==> config.mk <==
export PLATFORM = asap7
export DESIGN_NAME = arbiter_writer
export DESIGN_NICKNAME = d
export VERILOG_FILES = /design/src/rtl/arb_pkg.sv /design/src/rtl/writer_fifo.sv /design/src/rtl/arbiter_writer.sv
export SDC_FILE = /design/constraint.sdc
export NUM_CORES = 1
export LEC_CHECK = 0
export BUFFER_PORTS_ARGS = -buffer_cell BUFx2_ASAP7_75t_R
export CORE_MARGIN = 0.5
export CORE_UTILIZATION = 53
export CORNER = TC
export CTS_BUF_LIST = BUFx16f_ASAP7_75t_R
export CTS_CLUSTER_DIAMETER = 8
export DETAILED_ROUTE_END_ITERATION = 8
export PLACE_DENSITY_LB_ADDON = 0.15
export SLEW_MARGIN = 20
export SYNTH_ARGS = -nofsm -noshare
export SYNTH_HDL_FRONTEND = slang
export SYNTH_SLANG_ARGS = --single-unit
==> constraint.sdc <==
# times in ps, capacitances in fF
create_clock -name i_clk -period 232 [get_ports i_clk]
set_clock_uncertainty 15 [all_clocks]
set_input_delay 23.2 -clock i_clk [delete_from_list [all_inputs] [get_ports i_clk]]
set_output_delay 23.2 -clock i_clk [all_outputs]
set_load 5 [all_outputs]
==> src/rtl/arb_pkg.sv <==
`default_nettype none
// ============================================================================
// Module      : arb_pkg
// Description : Constants and types shared by the arbiter writer endpoint.
//               ARB_DATA_W : byte width carried on the arbiter data path.
//               wr_state_t : writer FSM encoding (IDLE=0, REQ=1).
// Revision    : 1.0 - initial release
// ============================================================================
package arb_pkg;

  localparam int ARB_DATA_W = 8;

  typedef enum logic [0:0] {
    WR_IDLE = 1'b0,
    WR_REQ  = 1'b1
  } wr_state_t;

endpackage : arb_pkg
`default_nettype wire

==> src/rtl/writer_fifo.sv <==
`default_nettype none
// ============================================================================
// Module      : writer_fifo
// Description : DEPTH x ARB_DATA_W buffer with power-of-2 wrapping pointers.
//               rd_data always shows the head entry. A push is ignored while
//               full and a pop is ignored while empty. There is no bypass
//               when full, even if a pop happens on the same edge.
// Ports       : clk      in   clock
//               rst      in   asynchronous active-high reset
//               push     in   write wr_data at the tail
//               pop      in   discard the head entry
//               wr_data  in   byte to write
//               rd_data  out  head byte
//               count    out  number of stored entries (0..DEPTH)
//               full     out  count == DEPTH
// Revision    : 1.0 - initial release
// ============================================================================
module writer_fifo
  import arb_pkg::*;
#(
  parameter int DEPTH = 4
) (
  input  logic                    clk,
  input  logic                    rst,
  input  logic                    push,
  input  logic                    pop,
  input  logic [ARB_DATA_W-1:0]   wr_data,
  output logic [ARB_DATA_W-1:0]   rd_data,
  output logic [$clog2(DEPTH):0]  count,
  output logic                    full
);

  localparam int                PTR_W    = $clog2(DEPTH);
  localparam logic [PTR_W:0]    FULL_CNT = (PTR_W + 1)'(DEPTH);

  logic [ARB_DATA_W-1:0] mem [DEPTH];
  logic [PTR_W-1:0]      wr_ptr;
  logic [PTR_W-1:0]      rd_ptr;
  logic                  empty;
  logic                  push_ok;
  logic                  pop_ok;

  assign full    = (count == FULL_CNT);
  assign empty   = (count == '0);
  assign push_ok = push & ~full;
  assign pop_ok  = pop & ~empty;
  assign rd_data = mem[rd_ptr];

  // Storage is reset so the head reads 8'h00 straight out of reset.
  always_ff @(posedge clk or posedge rst) begin
    if (rst) begin
      for (int i = 0; i < DEPTH; i++) begin
        mem[i] <= '0;
      end
    end else if (push_ok) begin
      mem[wr_ptr] <= wr_data;
    end
  end

  always_ff @(posedge clk or posedge rst) begin
    if (rst) begin
      wr_ptr <= '0;
      rd_ptr <= '0;
      count  <= '0;
    end else begin
      if (push_ok) wr_ptr <= wr_ptr + PTR_W'(1);
      if (pop_ok)  rd_ptr <= rd_ptr + PTR_W'(1);
      case ({push_ok, pop_ok})
        2'b10:   count <= count + (PTR_W + 1)'(1);
        2'b01:   count <= count - (PTR_W + 1)'(1);
        default: count <= count;
      endcase
    end
  end

endmodule : writer_fifo
`default_nettype wire

==> src/rtl/arbiter_writer.sv <==
`default_nettype none
// ============================================================================
// Module      : arbiter_writer
// Description : Requester-side endpoint of the arbiter req/busy protocol.
//               Buffers producer bytes and offers the head byte to one
//               arbiter port, holding o_req/o_data until accepted
//               (i_busy low on an edge with o_req high).
//               Optional macro ARB_WRITER_TIMEOUT_EN: the head byte is
//               dropped (o_drop pulse) after TIMEOUT consecutive stalled
//               cycles. Without the macro the writer waits indefinitely.
// Ports       : i_clk    in   clock
//               i_reset  in   asynchronous active-high reset
//               i_valid  in   producer byte available on i_data
//               i_data   in   producer byte
//               o_ready  out  buffer can accept (push = i_valid & o_ready)
//               o_req    out  head byte on o_data is offered to the arbiter
//               o_data   out  head-of-buffer byte
//               i_busy   in   arbiter did not accept, hold o_data
//               o_drop   out  one-cycle pulse: head byte discarded on timeout
//               o_level  out  buffered byte count including the one on o_data
// Revision    : 1.0 - initial release
// ============================================================================
module arbiter_writer
  import arb_pkg::*;
#(
  parameter int DEPTH   = 4,
  parameter int TIMEOUT = 16
) (
  input  logic                    i_clk,
  input  logic                    i_reset,
  input  logic                    i_valid,
  input  logic [ARB_DATA_W-1:0]   i_data,
  output logic                    o_ready,
  output logic                    o_req,
  output logic [ARB_DATA_W-1:0]   o_data,
  input  logic                    i_busy,
  output logic                    o_drop,
  output logic [$clog2(DEPTH):0]  o_level
);

  localparam int LVL_W = $clog2(DEPTH) + 1;

  if ((DEPTH < 2) || ((DEPTH & (DEPTH - 1)) != 0)) begin : g_bad_depth
    $error("arbiter_writer: DEPTH must be a power of 2 and >= 2");
  end
  if (TIMEOUT < 1) begin : g_bad_timeout
    $error("arbiter_writer: TIMEOUT must be >= 1");
  end

  wr_state_t        state;
  wr_state_t        state_next;
  logic             push;
  logic             pop;
  logic             drop_hit;
  logic             fifo_full;
  logic [LVL_W-1:0] fifo_count;
  logic [LVL_W-1:0] count_after;

  writer_fifo #(
    .DEPTH   (DEPTH)
  ) u_fifo (
    .clk     (i_clk),
    .rst     (i_reset),
    .push    (push),
    .pop     (pop),
    .wr_data (i_data),
    .rd_data (o_data),
    .count   (fifo_count),
    .full    (fifo_full)
  );

  // push can only happen when not full, so this never exceeds DEPTH.
  assign count_after = fifo_count + LVL_W'(push) - LVL_W'(pop);
  assign o_ready     = ~fifo_full;
  assign o_level     = fifo_count;

`ifdef ARB_WRITER_TIMEOUT_EN
  localparam int TMR_W = $clog2(TIMEOUT + 1);

  logic [TMR_W-1:0] stall_cnt;

  // Counts consecutive stalled REQ cycles; any pop (transfer or drop) or
  // a non-stalled cycle restarts it.
  always_ff @(posedge i_clk or posedge i_reset) begin
    if (i_reset) begin
      stall_cnt <= '0;
    end else if (pop) begin
      stall_cnt <= '0;
    end else if ((state == WR_REQ) && i_busy) begin
      stall_cnt <= stall_cnt + TMR_W'(1);
    end else begin
      stall_cnt <= '0;
    end
  end

  // The drop fires during the TIMEOUT-th stalled cycle itself.
  assign drop_hit = (state == WR_REQ) && i_busy && (stall_cnt == TMR_W'(TIMEOUT - 1));
`else
  assign drop_hit = 1'b0;
`endif

  // State register
  always_ff @(posedge i_clk or posedge i_reset) begin
    if (i_reset) begin
      state <= WR_IDLE;
    end else begin
      state <= state_next;
    end
  end

  // Next-state logic
  always_comb begin
    state_next = state;
    case (state)
      WR_IDLE: begin
        if (push) state_next = WR_REQ;
      end
      WR_REQ: begin
        if (pop && (count_after == '0)) state_next = WR_IDLE;
      end
      default: state_next = WR_IDLE;
    endcase
  end

  // Outputs: o_req is the registered state, so a byte pushed in IDLE is
  // offered no earlier than the following cycle.
  always_comb begin
    o_req  = (state == WR_REQ);
    o_drop = drop_hit;
    push   = i_valid & ~fifo_full;
    pop    = (state == WR_REQ) & (~i_busy | drop_hit);
  end

endmodule : arbiter_writer
`default_nettype wire
# Word-level counts from Yosys, hierarchy flattened
# Cells that the tools add are included.
totals:
  reg_bits: 40
  out_inout_bits: 14
  elab_cells: 45
classes:
  n_addsub: 6
  n_lt_le_gt_ge: 3
  n_eq_ne: 3
  mux: 10
  bitwise: 10
  n_reduce_logical: 5
ops:
  columns: ["op", "n"]
  rows:
  - ["$bwmux 32", 1]
  - ["$mux 8", 3]
  - ["$bmux 8 s2", 1]
  - ["$demux 8 s2", 1]
  - ["$ge 3x3->1 const B", 2]
  - ["$logic_not 3->1", 2]
  - ["$not 2->3", 2]
  - ["$pmux 3 s2", 1]
  - ["$add 2x1->2 const B", 2]
  - ["$and 1x1->1", 4]
  - ["$not 1->1", 4]
  - ["$add 3x1->3", 1]
  - ["$add 3x1->3 const B", 1]
  - ["$eq 3x3->1 const B", 1]
  - ["$lt 3x1->1 const B", 1]
  - ["$sub 3x1->3", 1]
  - ["$sub 3x1->3 const B", 1]
  - ["$eq 2x1->1 const B", 1]
  - ["$eq 2x2->1 const B", 1]
  - ["$logic_and 1x1->1", 2]
  - ["$mux 1", 2]
  - ["$pmux 1 s2", 1]
  - ["$reduce_bool 2->1", 1]

# Longest topological paths before layout
# Gate-level depths: netlist of the first run.
depth:
  word_depth: 9
  depth_mapped: 6
  mapped_depth_nobuf: 4

# By module
# A second synthesis of the first run with hierarchy kept.
unflattened:
  hier_cells: 229
  hier_area_um2: 32.776
modules_own_cells:
  columns: ["mod", "n_inst", "cells_per_inst", "area_each_um2"]
  rows:
  - ["writer_fifo", 1, 214, 31.303]
  - ["arbiter_writer", 1, 15, 1.473]

# Worst setup path after synthesis of the first run
# OpenSTA, ideal clock, no wires.
synth_timing:
  path_kind: "register to register"
  start: "register u_fifo.count[2]"
  end: "register u_fifo.mem[0] (netlist name)"
  setup_time_ps: 18.8
  arrival_time_ps: 205.1
  slack_ps: -6.9
  path_stages_with_launch: 5
  synth_period_minus_slack_ps: 238.9
  cell_sequence: "DFFASRHQNx1 INVx3 AO211x2 BUFx6f OA21x2"
synth_between:
  elab_chain_cells: 4
synth_rtl:
  columns: ["item", "line_no", "text"]
  rows:
  - ["from (decl)", "writer_fifo.sv:29", "output logic [$clog2(DEPTH):0] count,"]
  - ["from (signal assigned)", "writer_fifo.sv:69", "2'b10: count <= count + (PTR_W + 1)'(1);"]
  - ["from (signal assigned)", "writer_fifo.sv:70", "2'b01: count <= count - (PTR_W + 1)'(1);"]
  - ["from (signal assigned)", "writer_fifo.sv:71", "default: count <= count;"]
  - ["$eq 3x3->1 *", "writer_fifo.sv:43", "assign full = (count == FULL_CNT);"]
  - ["$not 1->1 *", "writer_fifo.sv:45, arbiter_writer.sv:130", null]
  - ["$and 1x1->1", "arbiter_writer.sv:130", "push = i_valid & ~fifo_full;"]
  - ["$and 1x1->1 *", "writer_fifo.sv:45", "assign push_ok = push & ~full;"]
  - ["to (signal, indexed assignment)", "writer_fifo.sv:56", "mem[wr_ptr] <= wr_data;"]
  - ["to (decl)", "writer_fifo.sv:36", "logic [ARB_DATA_W-1:0] mem [DEPTH];"]
# Every way passes the cells marked *; elsewhere a longest branch is shown, timed or not.
# A chain may end at the register's enable or synchronous reset.

# Final worst setup path of the first run
layout_timing:
  start: "register u_fifo.rd_ptr[1]"
  end: "output o_data[5]"
layout_between:
  elab_chain_cells: 4
layout_rtl:
  columns: ["item", "line_no", "text"]
  rows:
  - ["from (decl)", "writer_fifo.sv:38", "logic [PTR_W-1:0] rd_ptr;"]
  - ["from (signal assigned)", "writer_fifo.sv:67", "if (pop_ok) rd_ptr <= rd_ptr + PTR_W'(1);"]
  - ["$not 2->3 (not written as such)", "writer_fifo.sv:47", "assign rd_data = mem[rd_ptr];"]
  - ["$bmux 8 s2", "writer_fifo.sv:47", null]
  - ["$mux 8 (not written as such) (2 in a row)", "writer_fifo.sv:47", null]
  - ["to (decl)", "arbiter_writer.sv:35", "output logic [ARB_DATA_W-1:0] o_data,"]
# Every way passes these cells. The select of a mux whose other input is x is not followed.

==> impl_metrics.ini, run 1 <==
[run_status]
outcome = finished with violations
violations = setup timing

[synth]
synthArstFlopShare = 1.000
ys_ff_latch = 40
yosysWarnings = 1
synth-main-ff-cell = DFFASRHQNx1
synth_cell_types = 27
netlist_instances = 231
synth_area_leader_cell = DFFASRHQNx1
synthTopCellsByArea = DFFASRHQNx1 (47%), OA21x2 (14%), NAND2x1 (9.4%)
synth_seq_area_share = 0.4678
synth_top_cell_area_share = 0.4678
syn_avg_cell_area_um2 = 0.1403
synth_commonest_cells = OA21x2 (46), DFFASRHQNx1 (40), NAND2x1 (35)
yosysMostFrequentCell = OA21x2
syn_area_um2 = 32.41

[critical_path]
cp.required_ps = 194
worstSetupStartpointType = flip-flop
cp-end-kind = output pin
critPathKind = reg -> out
critPathMaxFanout = 33
crit_arrival_ps = 236
r2r_cells = 4

[cells_and_area]
seq_area_um2 = 15.16
antenna_cells = 0
fill_cells = 303
area_growth_pct = 30.37
final_core_util = 0.7188
layout-drive-gt1-share = 0.4373
multi_input_area_um2 = 15.29
finalNetCount = 338

[hold_path]
min_path_type = in -> async

[timing]
min_period_over_period = 1.183
drv_slew = 0
fin_ws_ps = -42.54
hold_viol = 0
min_period_ps = 274.5
rsz0062_at_grt = true
slew_headroom = 0.5845
fmax_mhz = 3642
worstMarginPinSlew_ps = 133.0
setup_viol = 19
hold_ws_ps = 4.452

[drt]
drt_iter0_markers = 31
firstDrtPassIters = 3
drc = 0
wl_per_cell_um = 1.668
finalWirelength_um = 639
via_per_inst = 6.272
via_count = 2402
ant_nets = 0

[cts]
numCtsBuffers = 5
cts.path.max_buffers = 2
clk_latency_ps = 39
clock-sinks = 40
cts_root_buf = BUFx16f
clk_pin_slew_ps = 10
cts_max_level = 2
cts_tree = built

[grt]
gr-total-overflow = 0
grt_max_degree = 41
grt_pass1_wl_um = 984
grt_pass1_vias = 2123
track_usage = 0.1033

[die]
io_pins = 26
rows = 28
dieWidth_um = 8.820
start_util = 0.5513
coreArea_um2 = 58.79
die_h_um = 8.820
die-area_um2 = 77.79

[power_and_ir_drop]
ir_drop_uv = 8231
clockPowerShare = 0.151
p_sw_frac = 0.3695
pwr-share-seq = 0.280
power.switching_mw = 0.5742
internal_power_mw = 0.9798
powerDensity_mw_per_mm2 = 36780
power_frac_comb = 0.569
leakage_nw = 30.57

[placement]
hpwl_um = 388.3
io_buffers = 24
gp_congestion = 0.5420

[run]
drv_cap = 0
==> flip-flops by register name, indices dropped and copies added (netlist names) <==
name / count
o_req: 1
u_fifo.mem: 32
u_fifo.rd_ptr: 2
u_fifo.count: 3
u_fifo.wr_ptr: 2
==> worst max-delay path, stage by stage, from the launching register on <==
cell and delay, ps:
DFFASRHQNx1 57, BUFx10 35, NAND2x1 14, OA211x2 37, AO21x1 24, BUFx3 24
==> area by class of cell <==
class,count,share of cell area
Clock buffer,5,0.03796
Clock inverter,3,0.004486
Inverter,33,0.03589
Multi-Input combinational cell,148,0.3620
Sequential cell,40,0.3589
Tap cell,56,0.03865
Tie cell,41,0.04244
Timing Repair Buffer,57,0.1197
==> cell families after synthesis <==
logic type      after synthesis  synth area share
compound gates               84            0.2663
simple gates                 56            0.1588
buf+inv                      45           0.08457
flops                        40            0.4678
xor+xnor                      4           0.01979
other cells                   2          0.002699
==> placed cells by master, fill, tap and decap left out, types with 2 or more instances in the layout <==
cell type	n
OR3x1	5
OR4x1	2
AND3x1	3
NAND2x1	34
BUFx6f	4
AO211x2	4
BUFx16f	5
OA211x2	12
BUFx3	30
XNOR2x2	3
INVx1	30
AND2x2	2
TIEHIx1	40
OA21x2	46
BUFx2	21
NAND2x2	3
AO21x1	25
DFFASRHQNx1	40
INVx2	4
OR2x2	2
==> worst paths after layout <==
kind | slack [ps] | to | startpoint
min in group i_clk | 15 | u_fifo.mem[27]$_DFFE_PP0P_ | i_data[3]
min | 4 | u_fifo.mem[30]$_DFFE_PP0P_ | i_reset
max reg2reg | -6 | u_fifo.mem[21]$_DFFE_PP0P_ | u_fifo.wr_ptr[0]$_DFFE_PP0P_
min reg2reg | 56 | u_fifo.mem[2]$_DFFE_PP0P_ | u_fifo.mem[2]$_DFFE_PP0P_
max | -43 | o_data[5] | u_fifo.rd_ptr[1]$_DFFE_PP0P_
max in group asynchronous | 160 | u_fifo.mem[12]$_DFFE_PP0P_ | i_reset
==> per-layer routing <==
metal  vias to the layer above  part of all wire  global-route usage  wire (um)
M1                         920                 -                   -          -
M2                        1314              0.36              0.2374        232
M3                         147              0.51              0.2136        326
M4                          21              0.10             0.02349         66
M5                           0             0.022             0.02897         14
M6                           0                 0                   0          0
M7                           -                 0                   0          0
==> stage by stage <==
stage               std cells  power [mW]  setup TNS, ps  instance area, um2  worst slack, ps
floorplan                 270       1.081         -52.79               34.12           -3.300
global placement          354       1.215         -12.42               37.82           -2.461
detailed placement        354       1.221         -11.30               37.82           -2.154
CTS                       376       1.517         -304.1               41.35           -39.44
global route              383       1.600         -495.1               42.25           -47.55
finish                    383       1.554         -349.7               42.25           -42.54
==> repair_timing <==
action	CTS	global route
setup buffers	4	5
cloned	2	2
hold buffers	8	0
gates resized for setup	17	5
endpoints found under the hold margin	32	0
endpoints found under the setup margin	23	46
pin swaps	7	9
==> power by group through the flow <==
stage / combinational [mW] / clock (mW) / sequential, mW
detailed placement: 0.781 / 0 / 0.440
global route: 0.917 / 0.243 / 0.440
floorplan: 0.651 / 0 / 0.431
CTS: 0.846 / 0.237 / 0.434
finish: 0.884 / 0.235 / 0.434
global placement: 0.777 / 0 / 0.439
Power figures use the tool's default switching activity.
==> run 2: changes to the inputs <==
--- a/config.mk
+++ b/config.mk
@@ -7,7 +7,7 @@
 export LEC_CHECK = 0
 export BUFFER_PORTS_ARGS = -buffer_cell BUFx2_ASAP7_75t_R
 export CORE_MARGIN = 0.5
-export CORE_UTILIZATION = 53
+export CORE_UTILIZATION = 60
 export CORNER = TC
 export CTS_BUF_LIST = BUFx16f_ASAP7_75t_R
 export CTS_CLUSTER_DIAMETER = 8
==> constraint.sdc (replaced) <==
# times in ps, capacitances in fF
create_clock -name i_clk -period 350 [get_ports i_clk]
set_clock_uncertainty 15 [all_clocks]
set_input_delay 35 -clock i_clk [delete_from_list [all_inputs] [get_ports i_clk]]
set_output_delay 35 -clock i_clk [all_outputs]
set_load 5 [all_outputs]
==> run 2 against run 1 <==
Net effect:
- the flow now finishes without violations
- first-iteration DRC count decreased by 35%
- combinational power down 46%
- via count decreased by 6.6%
- flip-flop and latch count unchanged
- wire length is 8.1% lower
- count of clock-buffer cells in the layout did not move
==> impl_metrics.ini, run 2 (synthesis results as in run 1) <==
[cts]
cts_root_buf = BUFx16f
hold_buffers = 0
clock-sinks = 40
cts_setup_buffers = 0
clk_pin_slew_ps = 11
numCtsBuffers = 5
clk_latency_ps = 40
cts_max_level = 2
cts.path.max_buffers = 2
cts_resized = 0
cts_tree = built

[placement]
hpwl_um = 407.6
gp_congestion = 0.5340
io_buffers = 24
dp_slack_ps = 91.28
placed_area_um2 = 36.63

[power_and_ir_drop]
ir_drop_uv = 5403
leakage_nw = 25.46
powerDensity_mw_per_mm2 = 24260
total_power_mw = 0.9311

[timing]
worstMarginPinSlew_ps = 162.7
fin_ws_ps = 43.26
tns_ps = 0
hold_viol = 0
min_period_ps = 306.7
setup_viol = 0
slew_headroom = 0.4917
min_period_over_period = 0.8764
fmax_mhz = 3260
rsz0062_at_grt = false
drv_slew = 0

[critical_path]
worstSetupStartpointType = flip-flop
r2r_slack_ps = 88
critPathMaxFanout = 24
crit_arrival_ps = 257
cp.required_ps = 300
critPathKind = reg -> out
r2r_cells = 4
timing.rr.end = u_fifo.mem[4]$_DFFE_PP0P_
reg2reg_from = u_fifo.wr_ptr[1]$_DFFE_PP0P_
cp-end-kind = output pin

[grt]
grt_pass1_wl_um = 950
grt_max_degree = 25
gr-total-overflow = 0
track_usage = 0.1120
grt_pass1_vias = 2001

[drt]
via_count = 2243
drc = 0
firstDrtPassIters = 2
drt_iter0_markers = 20
finalWirelength_um = 587
via_per_inst = 6.427
wl_per_cell_um = 1.682
ant_nets = 0

[cells_and_area]
largest_reg_flops = 32
area_growth_pct = 18.40
antenna_cells = 0
final_cell_area_um2 = 38.37
final_common_cell = OA21x2
fill_cells = 312
layout-drive-gt1-share = 0.3593
mostFrequentLayoutCells = OA21x2 (46), DFFASRHQNx1 (40), TIEHIx1 (40)
top_register = u_fifo.mem
finalNetCount = 306
top_regs = u_fifo.mem (32), u_fifo.count (3)

[die]
rows = 27
die-area_um2 = 69.71
io_pins = 26
dieWidth_um = 8.349
start_util = 0.6099
coreArea_um2 = 53.14
die_h_um = 8.349

[hold_path]
min-delay-start = i_data[0]
hold_depth = 2
holdPathEnd = u_fifo.mem[0]$_DFFE_PP0P_
min_path_type = in -> reg

[run_status]
outcome = finished clean

[run]
drv_cap = 0
==> run 2: cell types whose count changed in the layout (fill, tap and decap cells not counted), moves of 2 or more <==
cell and delta:
AO211x2 -2, BUFx2 +3, BUFx3 -25, BUFx6f -4
INVx1 +3, INVx2 -2, OA211x2 -2
==> run 2: routing by layer <==
layer,GRT usage,share of wire,wire (um),vias to the layer above
M1,-,-,-,844
M3,0.2183,0.50,295,138
M5,0.02792,0.024,14,0
M6,0,0,0,0
M4,0.03036,0.092,54,26
M2,0.2735,0.38,223,1235
M7,0,0,0,-
==> run 2: final cells by class <==
type | count | area, um2 | share of cell area
multi-input cells | 144 | 14.42 | 0.3758
clock buffers | 5 | 1.604 | 0.04179
well taps | 54 | 1.575 | 0.04103
repair buffers | 29 | 2.187 | 0.05699
inverters | 33 | 1.487 | 0.03875
clock inverters | 3 | 0.1458 | 0.003799
flip-flops and latches | 40 | 15.16 | 0.3951
tie cells | 41 | 1.793 | 0.04673
==> run 2: worst max path at each step <==
stage | slack, ps | cells past startpoint | start | to
detailed placement | 91 | 5 | u_fifo.rd_ptr[1]$_DFFE_PP0P_ | o_data[3]
global route | 39 | 5 | u_fifo.rd_ptr[1]$_DFFE_PP0P_ | o_data[4]
finish | 43 | 5 | u_fifo.rd_ptr[1]$_DFFE_PP0P_ | o_data[3]
CTS | 47 | 5 | u_fifo.rd_ptr[1]$_DFFE_PP0P_ | o_data[3]
floorplan | 106 | 5 | u_fifo.rd_ptr[1]$_DFFE_PP0P_ | o_data[2]
global placement | 90 | 5 | u_fifo.rd_ptr[1]$_DFFE_PP0P_ | o_data[3]
==> run 2: power breakdown <==
part           internal [mW]  switching (mW)
clock network          0.100          0.0530
logic                  0.237           0.239
registers              0.240          0.0625
==> run 2: critical path: stages (launching register included) <==
cell	delay (ps)
DFFASRHQNx1	58
BUFx3	46
NAND2x1	15
OA211x2	38
AO21x1	23
BUFx2	27
==> run 2: through the flow <==
step | util | std cells | hold slack [ps]
after global routing | 0.7221 | 349 | 8.592
after floorplan | - | 270 | 30.67
final | 0.7221 | 349 | 8.745
after detailed placement | 0.6892 | 341 | 52.41
after CTS | 0.7221 | 349 | 8.995
after global placement | 0.6892 | 341 | 52.09
